--- config.mk ---
export PLATFORM = asap7
export DESIGN_NAME = ebus_io_slave
export DESIGN_NICKNAME = d
export VERILOG_FILES = /design/src/rtl/ebus_pkg.sv /design/src/rtl/ebus_slave_fifo.sv /design/src/rtl/ebus_io_slave.sv
export SDC_FILE = /design/constraint.sdc
export NUM_CORES = 1
export LEC_CHECK = 0
export ABC_AREA = 1
export BUFFER_PORTS_ARGS = -buffer_cell BUFx2_ASAP7_75t_R
export CAP_MARGIN = 20
export CORE_MARGIN = 2
export CORE_UTILIZATION = 45
export CORNER = WC
export CTS_BUF_LIST = BUFx4_ASAP7_75t_R
export CTS_CLUSTER_DIAMETER = 50
export DETAILED_ROUTE_END_ITERATION = 6
export PLACE_DENSITY_LB_ADDON = 0.3
export SETUP_SLACK_MARGIN = 2.0
export SYNTH_ARGS = -nofsm -noshare
export SYNTH_HDL_FRONTEND = slang
export SYNTH_SLANG_ARGS = --single-unit
--- constraint.sdc ---
# times in ps, capacitances in fF
create_clock -name clk -period 1090 [get_ports clk]
set_input_delay 109 -clock clk [delete_from_list [all_inputs] [get_ports clk]]
set_output_delay 109 -clock clk [all_outputs]
set_load 2 [all_outputs]
--- src/rtl/ebus_pkg.sv ---
`default_nettype none
// ============================================================================
// Module   : ebus_pkg
// Purpose  : Shared types and bit positions for the EBUS I/O slave: the
//            function-code enum, the slave FSM states, CONO/CONI field
//            positions and the backplane driver record.
// Revision : 1.0  initial release
// ============================================================================
package ebus_pkg;

  // Backplane driver record fed into the top-level EBUS data mux.
  // Bits are numbered big-endian: bit 0 is the MSB and bit 35 is the LSB.
  typedef struct packed {
    logic        driving;
    logic [0:35] data;
  } tEBUSdriver;

  // Function codes carried on ebusFunc[0:2]. Codes 5..7 are not decoded.
  typedef enum logic [2:0] {
    FN_CONO   = 3'd0,
    FN_CONI   = 3'd1,
    FN_DATAO  = 3'd2,
    FN_DATAI  = 3'd3,
    FN_PISERV = 3'd4
  } tEBUSfunc;

  // Slave handshake states.
  typedef enum logic [1:0] {
    IDLE = 2'd0,
    WAIT = 2'd1,
    XFER = 2'd2
  } tSlaveState;

  // CONO field positions (EBUS bit numbering, 0 = MSB).
  localparam int CONO_PI_MSB   = 33;
  localparam int CONO_PI_LSB   = 35;
  localparam int CONO_INT_EN   = 32;
  localparam int CONO_CLR_PEND = 31;
  localparam int CONO_CLR_FIFO = 30;

  // CONI field positions (EBUS bit numbering, 0 = MSB).
  localparam int CONI_FULL     = 28;
  localparam int CONI_EMPTY    = 29;
  localparam int CONI_PEND     = 30;
  localparam int CONI_INT_EN   = 32;

  // Assemble the CONI status word; unlisted bits read as zero.
  function automatic logic [0:35] coni_word(
    input logic [0:17] status,
    input logic        full,
    input logic        empty,
    input logic        pend,
    input logic        int_en,
    input logic [0:2]  pi_level
  );
    logic [0:35] w;
    w                           = '0;
    w[0:17]                     = status;
    w[CONI_FULL]                = full;
    w[CONI_EMPTY]               = empty;
    w[CONI_PEND]                = pend;
    w[CONI_INT_EN]              = int_en;
    w[CONO_PI_MSB:CONO_PI_LSB]  = pi_level;
    return w;
  endfunction

endpackage
`default_nettype wire

--- src/rtl/ebus_slave_fifo.sv ---
`default_nettype none
// ============================================================================
// Module   : ebus_slave_fifo
// Purpose  : Small register FIFO carrying DATAO words toward the device core.
//            Clear has priority over push/pop; pointers wrap mod DEPTH.
// Revision : 1.0  initial release
// ============================================================================
module ebus_slave_fifo #(
  parameter int DEPTH = 4,
  parameter int WIDTH = 36,
  localparam int AW   = $clog2(DEPTH),
  localparam int CW   = AW + 1
) (
  input  logic             clk,
  input  logic             rst,
  input  logic             push,
  input  logic [WIDTH-1:0] push_data,
  input  logic             pop,
  input  logic             clear,
  output logic [WIDTH-1:0] head_data,
  output logic             full,
  output logic             empty,
  output logic [CW-1:0]    count
);

  logic [WIDTH-1:0] mem_q [DEPTH];
  logic [WIDTH-1:0] mem_d [DEPTH];
  logic [AW-1:0]    wr_ptr_q, wr_ptr_d;
  logic [AW-1:0]    rd_ptr_q, rd_ptr_d;
  logic [CW-1:0]    count_q,  count_d;
  logic             do_push;
  logic             do_pop;

  assign full      = (count_q == CW'(DEPTH));
  assign empty     = (count_q == '0);
  assign count     = count_q;
  assign head_data = mem_q[rd_ptr_q];

  // Next pointer/count/storage; a clear discards everything, including a pop.
  always_comb begin
    mem_d    = mem_q;
    wr_ptr_d = wr_ptr_q;
    rd_ptr_d = rd_ptr_q;
    count_d  = count_q;
    do_push  = push && !full;
    do_pop   = pop && !empty;
    if (clear) begin
      wr_ptr_d = '0;
      rd_ptr_d = '0;
      count_d  = '0;
    end else begin
      if (do_push) begin
        mem_d[wr_ptr_q] = push_data;
        wr_ptr_d        = wr_ptr_q + 1'b1;
      end
      if (do_pop) begin
        rd_ptr_d = rd_ptr_q + 1'b1;
      end
      count_d = count_q + CW'(do_push) - CW'(do_pop);
    end
  end

  // FIFO state registers; reset empties the FIFO and zeroes its contents.
  always_ff @(posedge clk or posedge rst) begin
    if (rst) begin
      for (int i = 0; i < DEPTH; i++) begin
        mem_q[i] <= '0;
      end
      wr_ptr_q <= '0;
      rd_ptr_q <= '0;
      count_q  <= '0;
    end else begin
      mem_q    <= mem_d;
      wr_ptr_q <= wr_ptr_d;
      rd_ptr_q <= rd_ptr_d;
      count_q  <= count_d;
    end
  end

endmodule
`default_nettype wire

--- src/rtl/ebus_io_slave.sv ---
`default_nettype none
// ============================================================================
// Module   : ebus_io_slave
// Purpose  : Generic EBUS I/O device slave. Decodes CONO/CONI/DATAO/DATAI/
//            PI-serve for one device code, runs the demand/xfer handshake,
//            queues DATAO words for the device and raises a PI request.
// Revision : 1.0  initial release
// ============================================================================
module ebus_io_slave
  import ebus_pkg::*;
#(
  parameter logic [0:6]  DEV_CS     = 7'o14,
  parameter int          FIFO_DEPTH = 4,
  parameter int          XFER_DLY   = 2,
  parameter logic [17:0] VECTOR     = 18'o40
) (
  input  logic        clk,
  input  logic        crobar,
  input  logic [0:6]  ebusCS,
  input  logic [0:2]  ebusFunc,
  input  logic        ebusDemand,
  input  logic [0:35] ebusDataIn,
  output tEBUSdriver  EBUSdriver,
  output logic        ebusXfer,
  output logic [0:7]  ebusPI,
  output logic        devRxValid,
  output logic [0:35] devRxData,
  input  logic        devRxReady,
  input  logic [0:35] devTxData,
  input  logic [0:17] devStatus,
  input  logic        devIntReq
);

  localparam int CNT_W = $clog2(FIFO_DEPTH) + 1;

  tSlaveState  state_q,    state_d;
  tEBUSfunc    func_q,     func_d;
  logic [3:0]  dly_q,      dly_d;
  logic        xfer_q,     xfer_d;
  logic        drv_q,      drv_d;
  logic [0:35] data_q,     data_d;
  logic [0:2]  pi_level_q, pi_level_d;
  logic        int_en_q,   int_en_d;
  logic        pending_q,  pending_d;
  logic [0:7]  pi_q,       pi_d;

  logic             fifo_push;
  logic             fifo_clr;
  logic             pend_clr;
  logic             fifo_full;
  logic             fifo_empty;
  logic [CNT_W-1:0] fifo_count;
  logic [35:0]      fifo_head;
  logic             fifo_at_depth;
  logic             cmd_hit;

  assign cmd_hit       = ebusDemand && (ebusCS == DEV_CS) && (ebusFunc <= 3'd4);
  assign fifo_at_depth = (fifo_count == CNT_W'(FIFO_DEPTH));

  ebus_slave_fifo #(
    .DEPTH (FIFO_DEPTH),
    .WIDTH (36)
  ) u_fifo (
    .clk       (clk),
    .rst       (crobar),
    .push      (fifo_push),
    .push_data (ebusDataIn),
    .pop       (devRxReady),
    .clear     (fifo_clr),
    .head_data (fifo_head),
    .full      (fifo_full),
    .empty     (fifo_empty),
    .count     (fifo_count)
  );

  // Handshake sequencing, register side effects at xfer-rise, PI request.
  always_comb begin
    state_d    = state_q;
    func_d     = func_q;
    dly_d      = dly_q;
    xfer_d     = xfer_q;
    drv_d      = drv_q;
    data_d     = data_q;
    pi_level_d = pi_level_q;
    int_en_d   = int_en_q;
    pending_d  = pending_q;
    pi_d       = '0;
    fifo_push  = 1'b0;
    fifo_clr   = 1'b0;
    pend_clr   = 1'b0;

    case (state_q)
      IDLE: begin
        if (cmd_hit) begin
          state_d = WAIT;
          func_d  = tEBUSfunc'(ebusFunc);
          dly_d   = 4'(XFER_DLY);
        end
      end

      WAIT: begin
        if (!ebusDemand) begin
          // CPU gave up before acknowledge: abandon with no side effects.
          state_d = IDLE;
        end else if (dly_q != 4'd0) begin
          dly_d = dly_q - 4'd1;
        end else if (func_q == FN_DATAO && fifo_at_depth) begin
          // No room for the word: hold off the acknowledge.
          state_d = WAIT;
        end else begin
          state_d = XFER;
          xfer_d  = 1'b1;
          case (func_q)
            FN_CONO: begin
              pi_level_d = ebusDataIn[CONO_PI_MSB:CONO_PI_LSB];
              int_en_d   = ebusDataIn[CONO_INT_EN];
              pend_clr   = ebusDataIn[CONO_CLR_PEND];
              fifo_clr   = ebusDataIn[CONO_CLR_FIFO];
            end
            FN_CONI: begin
              drv_d  = 1'b1;
              data_d = coni_word(devStatus, fifo_full, fifo_empty,
                                 pending_q, int_en_q, pi_level_q);
            end
            FN_DATAO: begin
              fifo_push = 1'b1;
            end
            FN_DATAI: begin
              drv_d  = 1'b1;
              data_d = devTxData;
            end
            FN_PISERV: begin
              drv_d  = 1'b1;
              data_d = {18'd0, VECTOR};
            end
            default: begin
              state_d = IDLE;
              xfer_d  = 1'b0;
            end
          endcase
        end
      end

      XFER: begin
        if (!ebusDemand) begin
          state_d = IDLE;
          xfer_d  = 1'b0;
          drv_d   = 1'b0;
          data_d  = '0;
          // A served interrupt is retired as the CPU releases the bus.
          if (func_q == FN_PISERV) begin
            pend_clr = 1'b1;
          end
        end
      end

      default: begin
        state_d = IDLE;
        xfer_d  = 1'b0;
        drv_d   = 1'b0;
        data_d  = '0;
      end
    endcase

    // A new device request outranks any clear in the same cycle.
    if (pend_clr) begin
      pending_d = 1'b0;
    end
    if (devIntReq) begin
      pending_d = 1'b1;
    end

    // Request line follows the state being written this cycle.
    if (pending_d && int_en_d && (pi_level_d != 3'd0)) begin
      pi_d[pi_level_d] = 1'b1;
    end
  end

  // Slave state registers; crobar returns everything to idle at once.
  always_ff @(posedge clk or posedge crobar) begin
    if (crobar) begin
      state_q    <= IDLE;
      func_q     <= FN_CONO;
      dly_q      <= '0;
      xfer_q     <= 1'b0;
      drv_q      <= 1'b0;
      data_q     <= '0;
      pi_level_q <= '0;
      int_en_q   <= 1'b0;
      pending_q  <= 1'b0;
      pi_q       <= '0;
    end else begin
      state_q    <= state_d;
      func_q     <= func_d;
      dly_q      <= dly_d;
      xfer_q     <= xfer_d;
      drv_q      <= drv_d;
      data_q     <= data_d;
      pi_level_q <= pi_level_d;
      int_en_q   <= int_en_d;
      pending_q  <= pending_d;
      pi_q       <= pi_d;
    end
  end

  assign EBUSdriver.driving = drv_q;
  assign EBUSdriver.data    = data_q;
  assign ebusXfer           = xfer_q;
  assign ebusPI             = pi_q;
  assign devRxValid         = !fifo_empty;
  assign devRxData          = fifo_head;

endmodule
`default_nettype wire
Yosys cells after proc, flatten, opt, wreduce, memory -nomap -nowiden
Cells that the tools add are included.
- output and inout bits: 83
- register bits after elaboration: 211
- logic and storage cells: 149
- input port bits: 105
- order comparisons: 6
- add/subtract/negate cells: 5
- equality and inequality tests: 17
- reductions and logical operators: 28
- muxes and demuxes: 71
- bitwise logic cells: 5
- operators with widths (kind ; count):
    two-way mux 36 bit ; 7
    one-hot mux 36 bit (3 select lines) ; 2
    bitwise mux 144 bit ; 1
    binary-select mux 36 bit (select 2 bit) ; 1
    demux 36 bit (select 2 bit) ; 1
    two-way mux 1 bit ; 33
    two-way mux 2 bit ; 10
    two-way mux 3 bit ; 6
    inequality test 2 bit, second input constant ; 7
    two-way mux 4 bit ; 3
    AND reduction 6 bit ; 2
    logical AND 1 bit ; 9
    two-way mux 8 bit ; 1
    one-hot mux 4 bit (2 select lines) ; 1
    == test 7 x 4 -> 1 bit, second input constant ; 1
    == test 3 x 2 -> 1 bit, second input constant ; 2
    == test 3 bit, second input constant ; 2
    greater-or-equal comparator 3 bit, second input constant ; 2
    zero test 3 bit ; 2
    inverter 2 -> 3 bit ; 2
    one-hot mux 1 bit (3 select lines) ; 2
    one-hot mux 2 bit (3 select lines) ; 1
    nonzero test 2 bit ; 3
    AND reduction 5 bit ; 1
    26 further kinds ; 30

Depth between registers and ports, before layout
Gate-level depths: netlist of run 1.
- depth in word-level cells: 12
- gate-level depth with buffers: 10
- gate-level depth less buffers: 8

Modules after synthesis
Synthesis of run 1 repeated with hierarchy kept, for this count alone.
- cells, all modules: 1268
- area, all modules: 179.101 µm²
- by module, submodules not included (module ; cells an instance ; seq. area each (µm²) ; area an instance (µm²) ; instances):
    ebus_slave_fifo ; 796 ; 57.241 ; 112.951 ; 1
    ebus_io_slave ; 472 ; 22.366 ; 66.149 ; 1

Least setup slack after synthesis of run 1
Ideal clock, no wire load.
- kind: register to register
- from: reg state_q[1]
- to: reg u_fifo.mem_q[10] in the netlist's numbering
- slack: 629.2 ps
- buffers on the path: 2
- library setup time: 38.4 ps
- period minus slack after synthesis: 460.8 ps
- required time: 1051.6 ps
- arrival time: 422.4 ps
- cell stages (with the launch flop): 10
- path through: DFFASRHQNx1 -> INVx1 -> NOR2x2 -> AND3x1 -> AND3x1 -> AND2x2 -> BUFx4f -> BUFx6f -> NAND2x1 -> OAI21x1
- longest elaborated chain between the ends: 4
- elaborated cells on any way between the ends: 6
- those cells by class: eq/ne (1); mux (2); bitwise (1); reduce/logical (2)
- ends and longest elaborated chain (item ; RTL line ; RTL):
    start: declaration ; ebus_io_slave.sv:36 ; tSlaveState state_q, state_d;
    start signal: assignment ; ebus_io_slave.sv:193 ; state_q <= state_d;
    == test 2 x 1 -> 1 bit (*) ; ebus_io_slave.sv:92 ; case (state_q)
    two-way mux 1 bit ; ebus_io_slave.sv:92 ;
    logical AND 1 bit or inverter 1 bit (tied branches) ; -- ;
    AND reduction 2 bit (no source line) (*) ; -- ;
    end signal: assignment ; ebus_slave_fifo.sv:73 ; mem_q <= mem_d;
    end: declaration ; ebus_slave_fifo.sv:26 ; logic [WIDTH-1:0] mem_q [DEPTH];
Mark *: on every way between the ends. The rest lies on a longest branch, timed or not.
A chain may end at the register's enable or synchronous reset.

Final worst setup path of run 1
- from: reg state_q[1]
- to: reg u_fifo.mem_q[4] in the netlist's numbering
Same word-level chain as after synthesis.

==> results of run 1 <==
==> critical path, cell delays in order (launching register included) <==
cell and delay [ps]:
DFFASRHQNx1 120, INVx1 45, NOR2x2 67, AND3x1 56
AND3x1 56, AND2x2 132, BUFx3 130, NAND2x1 37
OAI21x1 18
==> state kept, by name (all words and copies together), names as in the netlist <==
register         count
state_q              2
data_q              36
u_fifo.rd_ptr_q      2
u_fifo.wr_ptr_q      2
u_fifo.mem_q       144
int_en_q             1
ebusPI               7
u_fifo.count         3
drv_q                1
ebusXfer             1
pi_level_q           3
pending_q            1
dly_q                4
func_q               3
==> path summary, 6_finish.rpt <==
check | start | end | cells past startpoint | slack (ps)
setup / recovery | state_q[1] | u_fifo.mem_q[4] | 8 | 347
hold / removal | ebusDataIn[0] | u_fifo.mem_q[35] | 3 | 12
setup reg to reg | state_q[1] | u_fifo.mem_q[4] | 8 | 347
hold reg to reg | u_fifo.mem_q[87] | u_fifo.mem_q[87] | 1 | 80
max in group asynchronous | crobar | u_fifo.mem_q[5] | 4 | 802
min in group asynchronous | crobar | u_fifo.mem_q[47] | 3 | 26
==> metrics by stage <==
step	instances	utilization	power, mW
after floorplan	1364	-	0.381
final	1720	0.537	0.579
after detailed placement	1625	0.515	0.445
after CTS	1694	0.532	0.584
after global placement	1625	0.515	0.443
after global routing	1720	0.537	0.605
==> routing by layer <==
layer	wire length [microns]	GRT usage	share of wire	vias to the layer above
M3	1820	0.158	0.49	672
M5	196	0.0331	0.053	0
M4	392	0.0298	0.11	162
M2	1290	0.173	0.35	6554
M6	0	0	0	0
M1	-	-	-	4384
M7	0	0	0	-
==> logic make-up (layout without fill, tap and decap cells) <==
kind of cell | Yosys count | after routing | share of synthesized area
other cells | 2 | 211 | 0.000509
compound gates | 394 | 394 | 0.242
flops | 210 | 210 | 0.463
buf+inv | 170 | 384 | 0.0703
xor+xnor | 5 | 5 | 0.00466
simple gates | 374 | 374 | 0.220
==> layout by cell type, fill, tap and decap left out, drive strengths merged <==
master and count:
AOI21 31, DFFASRHQN 210, AND3 22, OA21 4, OAI21 202, BUF 290
AO21 153, AND4 2, XNOR2 1, NOR3 5, AND2 14, AOI22 1
TIEHI 210, NAND3 51, TIELO 1, OR2 1, NAND2 246, NOR2 29
OAI22 2, INV 94, XOR2 4, OR3 4, AOI211 1
==> repair_timing <==
action / CTS / global route
hold buffers: 4 / 26
endpoints found under the setup margin: 0 / 0
hold endpoints to repair: 4 / 75
==> final cells by class <==
cell class | instances | area, sq um
tap | 142 | 4.14
clock inverter | 7 | 0.408
clock buffer | 58 | 5.92
multi-input combinational | 773 | 80.2
inverter | 87 | 4.01
tie | 211 | 9.23
timing repair buffer | 232 | 17.3
fill | 2054 | 173
sequential | 210 | 79.6
==> report_power, final <==
group | switching, mW | leakage, nW | internal, mW
logic | 0.136 | 1240 | 0.105
clock network | 0.0652 | 101 | 0.0750
registers | 0.0176 | 589 | 0.178
==> insert_results.sql, run 1 <==
INSERT INTO impl_metrics (metric_group, metric, value, unit) VALUES
('status', 'outcome', 'finished, final reports clean', ''),
('detailed_routing', 'vias_after_detailed_routing', '11800', ''),
('timing', 'clock_skew', '11.4', 'ps'),
('logic_synthesis', 'synth.yosys.seq_area_share', '0.463', ''),
('timing', 'rsz0062_at_grt', 'false', ''),
('placement', 'port_buffers', '186', ''),
('logic_synthesis', 'netlist-cell-type-count', '32', ''),
('detailed_routing', 'firstDrtPassIters', '4', ''),
('job', 'maxCapViolations', '0', ''),
('logic_synthesis', 'async_reset_ff_frac', '1.00', ''),
('floorplanning', 'floorplan.die.width', '23.6', 'microns'),
('logic_synthesis', 'syn_area_per_cell', '0.149', 'sq um'),
('cts', 'post-cts-setup-buffer-count', '0', ''),
('timing', 'clock.fmax', '1350', 'MHz'),
('cts', 'clk_pin_slew_worst_paths', '28', 'ps'),
('grt', 'grt_pass1_wl', '5840', 'microns'),
('detailed_routing', 'detail_route.iter0.violations', '236', ''),
('cts', 'number_of_cts_inserted_buffers', '39', ''),
('pwr', 'ir_worst_vdd', '0.00174', 'V'),
('detailed_routing', 'avgViaCountPerCell', '6.84', ''),
('placement', 'dp.final_hpwl', '2580', 'microns'),
('setup_path', 'worstSetupEndpointType', 'register', ''),
('timing', 'final_min_period_over_clock_period', '0.682', ''),
('cts', 'cts-root-to-sink-buffers', '3', ''),
('cts', 'post_cts_resize_count', '0', ''),
('timing', 'worst_pin_slew', '262', 'ps'),
('timing', 'fin_hold_ws', '11.5', 'ps'),
('cells_and_area', 'final_net_count', '1659', ''),
('grt', 'grt_overflow_total', '0', ''),
('logic_synthesis', 'ys_ff_latch', '210', ''),
('logic_synthesis', 'synthesis.yosys.warnings', '1', ''),
('logic_synthesis', 'synth_largest_type_area_fraction', '0.463', ''),
('cells_and_area', 'drive_above_1_share', '0.216', ''),
('grt', 'globalRouteTotalUtil', '0.0799', ''),
('logic_synthesis', 'yosysTopAreaCell', 'DFFASRHQNx1', ''),
('floorplanning', 'die_h', '23.6', 'microns'),
('placement', 'gp_congestion', '0.544', ''),
('floorplanning', 'floorplan.rows', '71', ''),
('cells_and_area', 'post-route-cell-area', '201', 'sq um'),
('setup_path', 'start_kind', 'register', ''),
('timing', 'final-setup-viol-count', '0', ''),
('pwr', 'p_leak', '1930', 'nW'),
('timing', 'finalSetupTns', '0', 'ps'),
('logic_synthesis', 'ys_dominant_reg_cell', 'DFFASRHQNx1', ''),
('cells_and_area', 'antenna-diode-count', '0', ''),
('min_path', 'worst_hold_path_type', 'in -> reg', ''),
('detailed_routing', 'postRouteAntennaNets', '0', ''),
('logic_synthesis', 'syn-cell-area', '172', 'sq um'),
('timing', 'maxSlewViolCount', '0', ''),
('timing', 'finalCriticalPeriod', '743', 'ps'),
('cts', 'cts.root.buffer_cell', 'BUFx4', ''),
('grt', 'grt_max_degree', '86', ''),
('setup_path', 'maximum_fanout_count_along_the_critical_path', '30', ''),
('placement', 'dpl_cell_area', '192', 'sq um'),
('setup_path', 'worstPathRequired', '1191', 'ps'),
('logic_synthesis', 'synthCells', '1155', ''),
('detailed_routing', 'drt_drc_violations_left', '0', ''),
('timing', 'worst_slack', '347', 'ps'),
('cts', 'cts_num_sinks', '210', ''),
('floorplanning', 'core_area', '374', 'sq um'),
('floorplanning', 'design.die.area', '555', 'sq um'),
('pwr', 'power_density', '2880', 'nW/um^2'),
('placement', 'dp_worst_setup_slack', '373', 'ps'),
('detailed_routing', 'drt-total-wl', '3700', 'microns'),
('cts', 'insertion_delay', '142', 'ps'),
('timing', 'timing_hold_violations_final', '0', ''),
('grt', 'number_of_global_route_vias_before_repair', '10900', ''),
('cells_and_area', 'area.growth.synth_to_final', '16.7', '%'),
('logic_synthesis', 'ys_top_cells_by_count', 'NAND2x1 (242), DFFASRHQNx1 (210), OAI21x1 (202), AO21x1 (153), INVx1 (84)', ''),
('detailed_routing', 'wl_per_cell', '2.15', 'microns'),
('timing', 'headroom_to_the_max_slew_limit', '0.181', ''),
('logic_synthesis', 'synth_area_leaders', 'DFFASRHQNx1 (46%), OAI21x1 (14%), NAND2x1 (12%)', ''),
('floorplanning', 'initial_core_util', '0.460', ''),
('setup_path', 'worst-endpoint-arrival', '844', 'ps'),
('logic_synthesis', 'most_common_cell_in_the_netlist', 'NAND2x1', ''),
('setup_path', 'timing_worst_setup_path_type', 'reg -> reg', ''),
('floorplanning', 'design.portCount', '188', ''),
('cts', 'cts_max_level', '2', ''),
('cts', 'cts_tree', 'built', '');
(Power assumes the default switching activity.)
==> inputs of run 2 (changes only) <==
Clock period 1090 ps to 630 ps, I/O delays scaled along.
==> insert_results.sql, run 2 (same netlist as run 1, synthesis figures left out) <==
INSERT INTO impl_metrics (metric_group, metric, value, unit) VALUES
('timing', 'finalSetupTns', '0', 'ps'),
('pwr', 'p_leak', '2100', 'nW'),
('timing', 'final_min_period_over_clock_period', '0.933', ''),
('placement', 'dp.final_hpwl', '2680', 'microns'),
('floorplanning', 'design.die.area', '555', 'sq um'),
('cells_and_area', 'largest_register_ffs', '144', ''),
('setup_path', 'worst_reg_to_reg_path_cell_count', '7', ''),
('grt', 'grt_pass1_wl', '6090', 'microns'),
('timing', 'final-setup-viol-count', '0', ''),
('setup_path', 'critPathSlowestCell', 'DFFASRHQNx1', ''),
('grt', 'globalRouteTotalUtil', '0.0823', ''),
('cts', 'clk_pin_slew_worst_paths', '26', 'ps'),
('grt', 'grt_overflow_total', '0', ''),
('timing', 'clock_skew', '10.9', 'ps'),
('cts', 'cts_num_sinks', '210', ''),
('detailed_routing', 'avgViaCountPerCell', '6.70', ''),
('detailed_routing', 'drt_drc_violations_left', '0', ''),
('cts', 'cts_max_level', '2', ''),
('grt', 'number_of_global_route_vias_before_repair', '11600', ''),
('setup_path', 'worst_path_largest_cell_delay', '111', 'ps'),
('setup_path', 'most_frequent_cell_on_the_critical_path', 'AO21x1', ''),
('detailed_routing', 'postRouteAntennaNets', '0', ''),
('cts', 'insertion_delay', '136', 'ps'),
('cells_and_area', 'mostFrequentLayoutCells', 'BUFx2 (328), NAND2x1 (242), DFFASRHQNx1 (210), TIEHIx1 (210), OAI21x1 (202)', ''),
('timing', 'clock.fmax', '1700', 'MHz'),
('cells_and_area', 'antenna-diode-count', '0', ''),
('floorplanning', 'floorplan.die.width', '23.6', 'microns'),
('setup_path', 'worst-endpoint-arrival', '525', 'ps'),
('detailed_routing', 'detail_route.iter0.violations', '333', ''),
('setup_path', 'maximum_fanout_count_along_the_critical_path', '39', ''),
('timing', 'timing_hold_violations_final', '0', ''),
('setup_path', 'worstReg2RegStart', 'dly_q[3]', ''),
('min_path', 'worst_hold_path_type', 'in -> async', ''),
('pwr', 'ir_worst_vdd', '0.00279', 'V'),
('detailed_routing', 'wl_per_cell', '2.07', 'microns'),
('setup_path', 'worstPathRequired', '567', 'ps'),
('status', 'outcome', 'finished, final reports clean', ''),
('setup_path', 'setup.worst_path.start', 'u_fifo.rd_ptr_q[0]', ''),
('setup_path', 'timing_worst_setup_path_type', 'reg -> out', ''),
('floorplanning', 'initial_core_util', '0.460', ''),
('pwr', 'power_density', '4840', 'nW/um^2'),
('placement', 'port_buffers', '186', ''),
('setup_path', 'cp_cell_sequence', 'INVx4 -> BUFx6f -> AO21x1 -> AO21x1 -> NAND2x1 -> BUFx2', ''),
('timing', 'worst_pin_slew', '251', 'ps'),
('cells_and_area', 'mostFrequentLayoutCell', 'BUFx2', ''),
('job', 'maxCapViolations', '0', ''),
('placement', 'gp_congestion', '0.568', ''),
('setup_path', 'reg2reg_to', 'u_fifo.mem_q[89]', ''),
('cells_and_area', 'utilization', '0.561', ''),
('setup_path', 'worstSetupEndpointType', 'output pin', ''),
('cells_and_area', 'n_fill_cell', '1966', ''),
('detailed_routing', 'vias_after_detailed_routing', '12300', ''),
('detailed_routing', 'drt-total-wl', '3800', 'microns'),
('cells_and_area', 'area.growth.synth_to_final', '22.0', '%'),
('cts', 'number_of_cts_inserted_buffers', '40', ''),
('cts', 'cts.root.buffer_cell', 'BUFx4', ''),
('cells_and_area', 'regMostFlops', 'u_fifo.mem_q', ''),
('cts', 'cts_tree', 'built', ''),
('setup_path', 'start_kind', 'register', ''),
('timing', 'maxSlewViolCount', '0', ''),
('setup_path', 'reg2reg_setup_slack', '88', 'ps'),
('detailed_routing', 'firstDrtPassIters', '4', ''),
('floorplanning', 'design.portCount', '188', ''),
('timing', 'rsz0062_at_grt', 'false', ''),
('timing', 'headroom_to_the_max_slew_limit', '0.215', ''),
('grt', 'grt_max_degree', '90', ''),
('floorplanning', 'die_h', '23.6', 'microns'),
('timing', 'finalCriticalPeriod', '588', 'ps'),
('floorplanning', 'core_area', '374', 'sq um'),
('cells_and_area', 'drive_above_1_share', '0.269', ''),
('floorplanning', 'floorplan.rows', '71', ''),
('cells_and_area', 'final_net_count', '1773', ''),
('cts', 'cts-root-to-sink-buffers', '3', '');
[run 2: cell types whose count changed in the layout (fill, tap and decap cells not counted), sizes merged]
cell | before | now
BUF | 290 | 404
INV | 94 | 95
[run 2: through the flow]
step                setup WS, ps  hold slack, ps  area (sq um)  std cells  power, mW
floorplan                   73.3            71.7           181       1364      0.658
finish                      42.5            5.23           210       1835       1.02
global placement             103            79.9           193       1634      0.767
global route                12.2           0.345           210       1835       1.06
CTS                         30.6           0.446           210       1832       1.02
detailed placement          99.0            81.0           193       1634      0.769
[run 2: area by class of cell]
type | count | area [sq um] | share of cell area
clock inverter | 8 | 0.496 | 0.00236
multi-input combinational | 773 | 80.2 | 0.382
inverter | 87 | 4.02 | 0.0192
tie | 211 | 9.23 | 0.0440
tap | 142 | 4.14 | 0.0197
clock buffer | 59 | 6.02 | 0.0287
timing repair buffer | 345 | 26.0 | 0.124
sequential | 210 | 79.6 | 0.379
[run 2: routing by layer]
metal,vias up,global-route usage,routed length (microns)
M5,2,0.0245,170
M2,6810,0.179,1320
M3,715,0.170,1900
M4,160,0.0284,408
M1,4613,-,-
M7,-,0,0
M6,2,0,0
[run 2: worst max-delay path: cells and delay by family, from the launching register on]
family | cells | cell delay (ps)
buffers and inverters | 3 | 175
AOI/OAI and AO/OA | 2 | 66
DFF | 1 | 111
and+or+nand+nor | 1 | 19
[run 2: what timing repair did]
| item | in CTS | in global routing |
|---|---|---|
| hold endpoints to repair | 272 | 7 |
| setup endpoints to repair | 0 | 4 |
| resized for setup | 0 | 1 |
| hold buffers | 131 | 3 |
| setup buffers | 0 | 0 |
[run 2: worst max-delay path by stage]
| stage | end | slack [ps] |
|---|---|---|
| after floorplan | data_q[0] | 73 |
| after detailed placement | ebusPI[5] | 99 |
| after global placement | u_fifo.mem_q[85] | 103 |
| final | devRxData[34] | 42 |
| after global routing | devRxData[34] | 12 |
| after CTS | devRxData[34] | 31 |
[run 2: where the power goes]
group | switching, mW | leakage [nW] | total [mW] | internal, mW
Clock | 0.112 | 104 | 0.245 | 0.132
Combinational | 0.240 | 1400 | 0.430 | 0.189
Sequential | 0.0309 | 589 | 0.340 | 0.309
Total | 0.383 | 2100 | 1.02 | 0.630
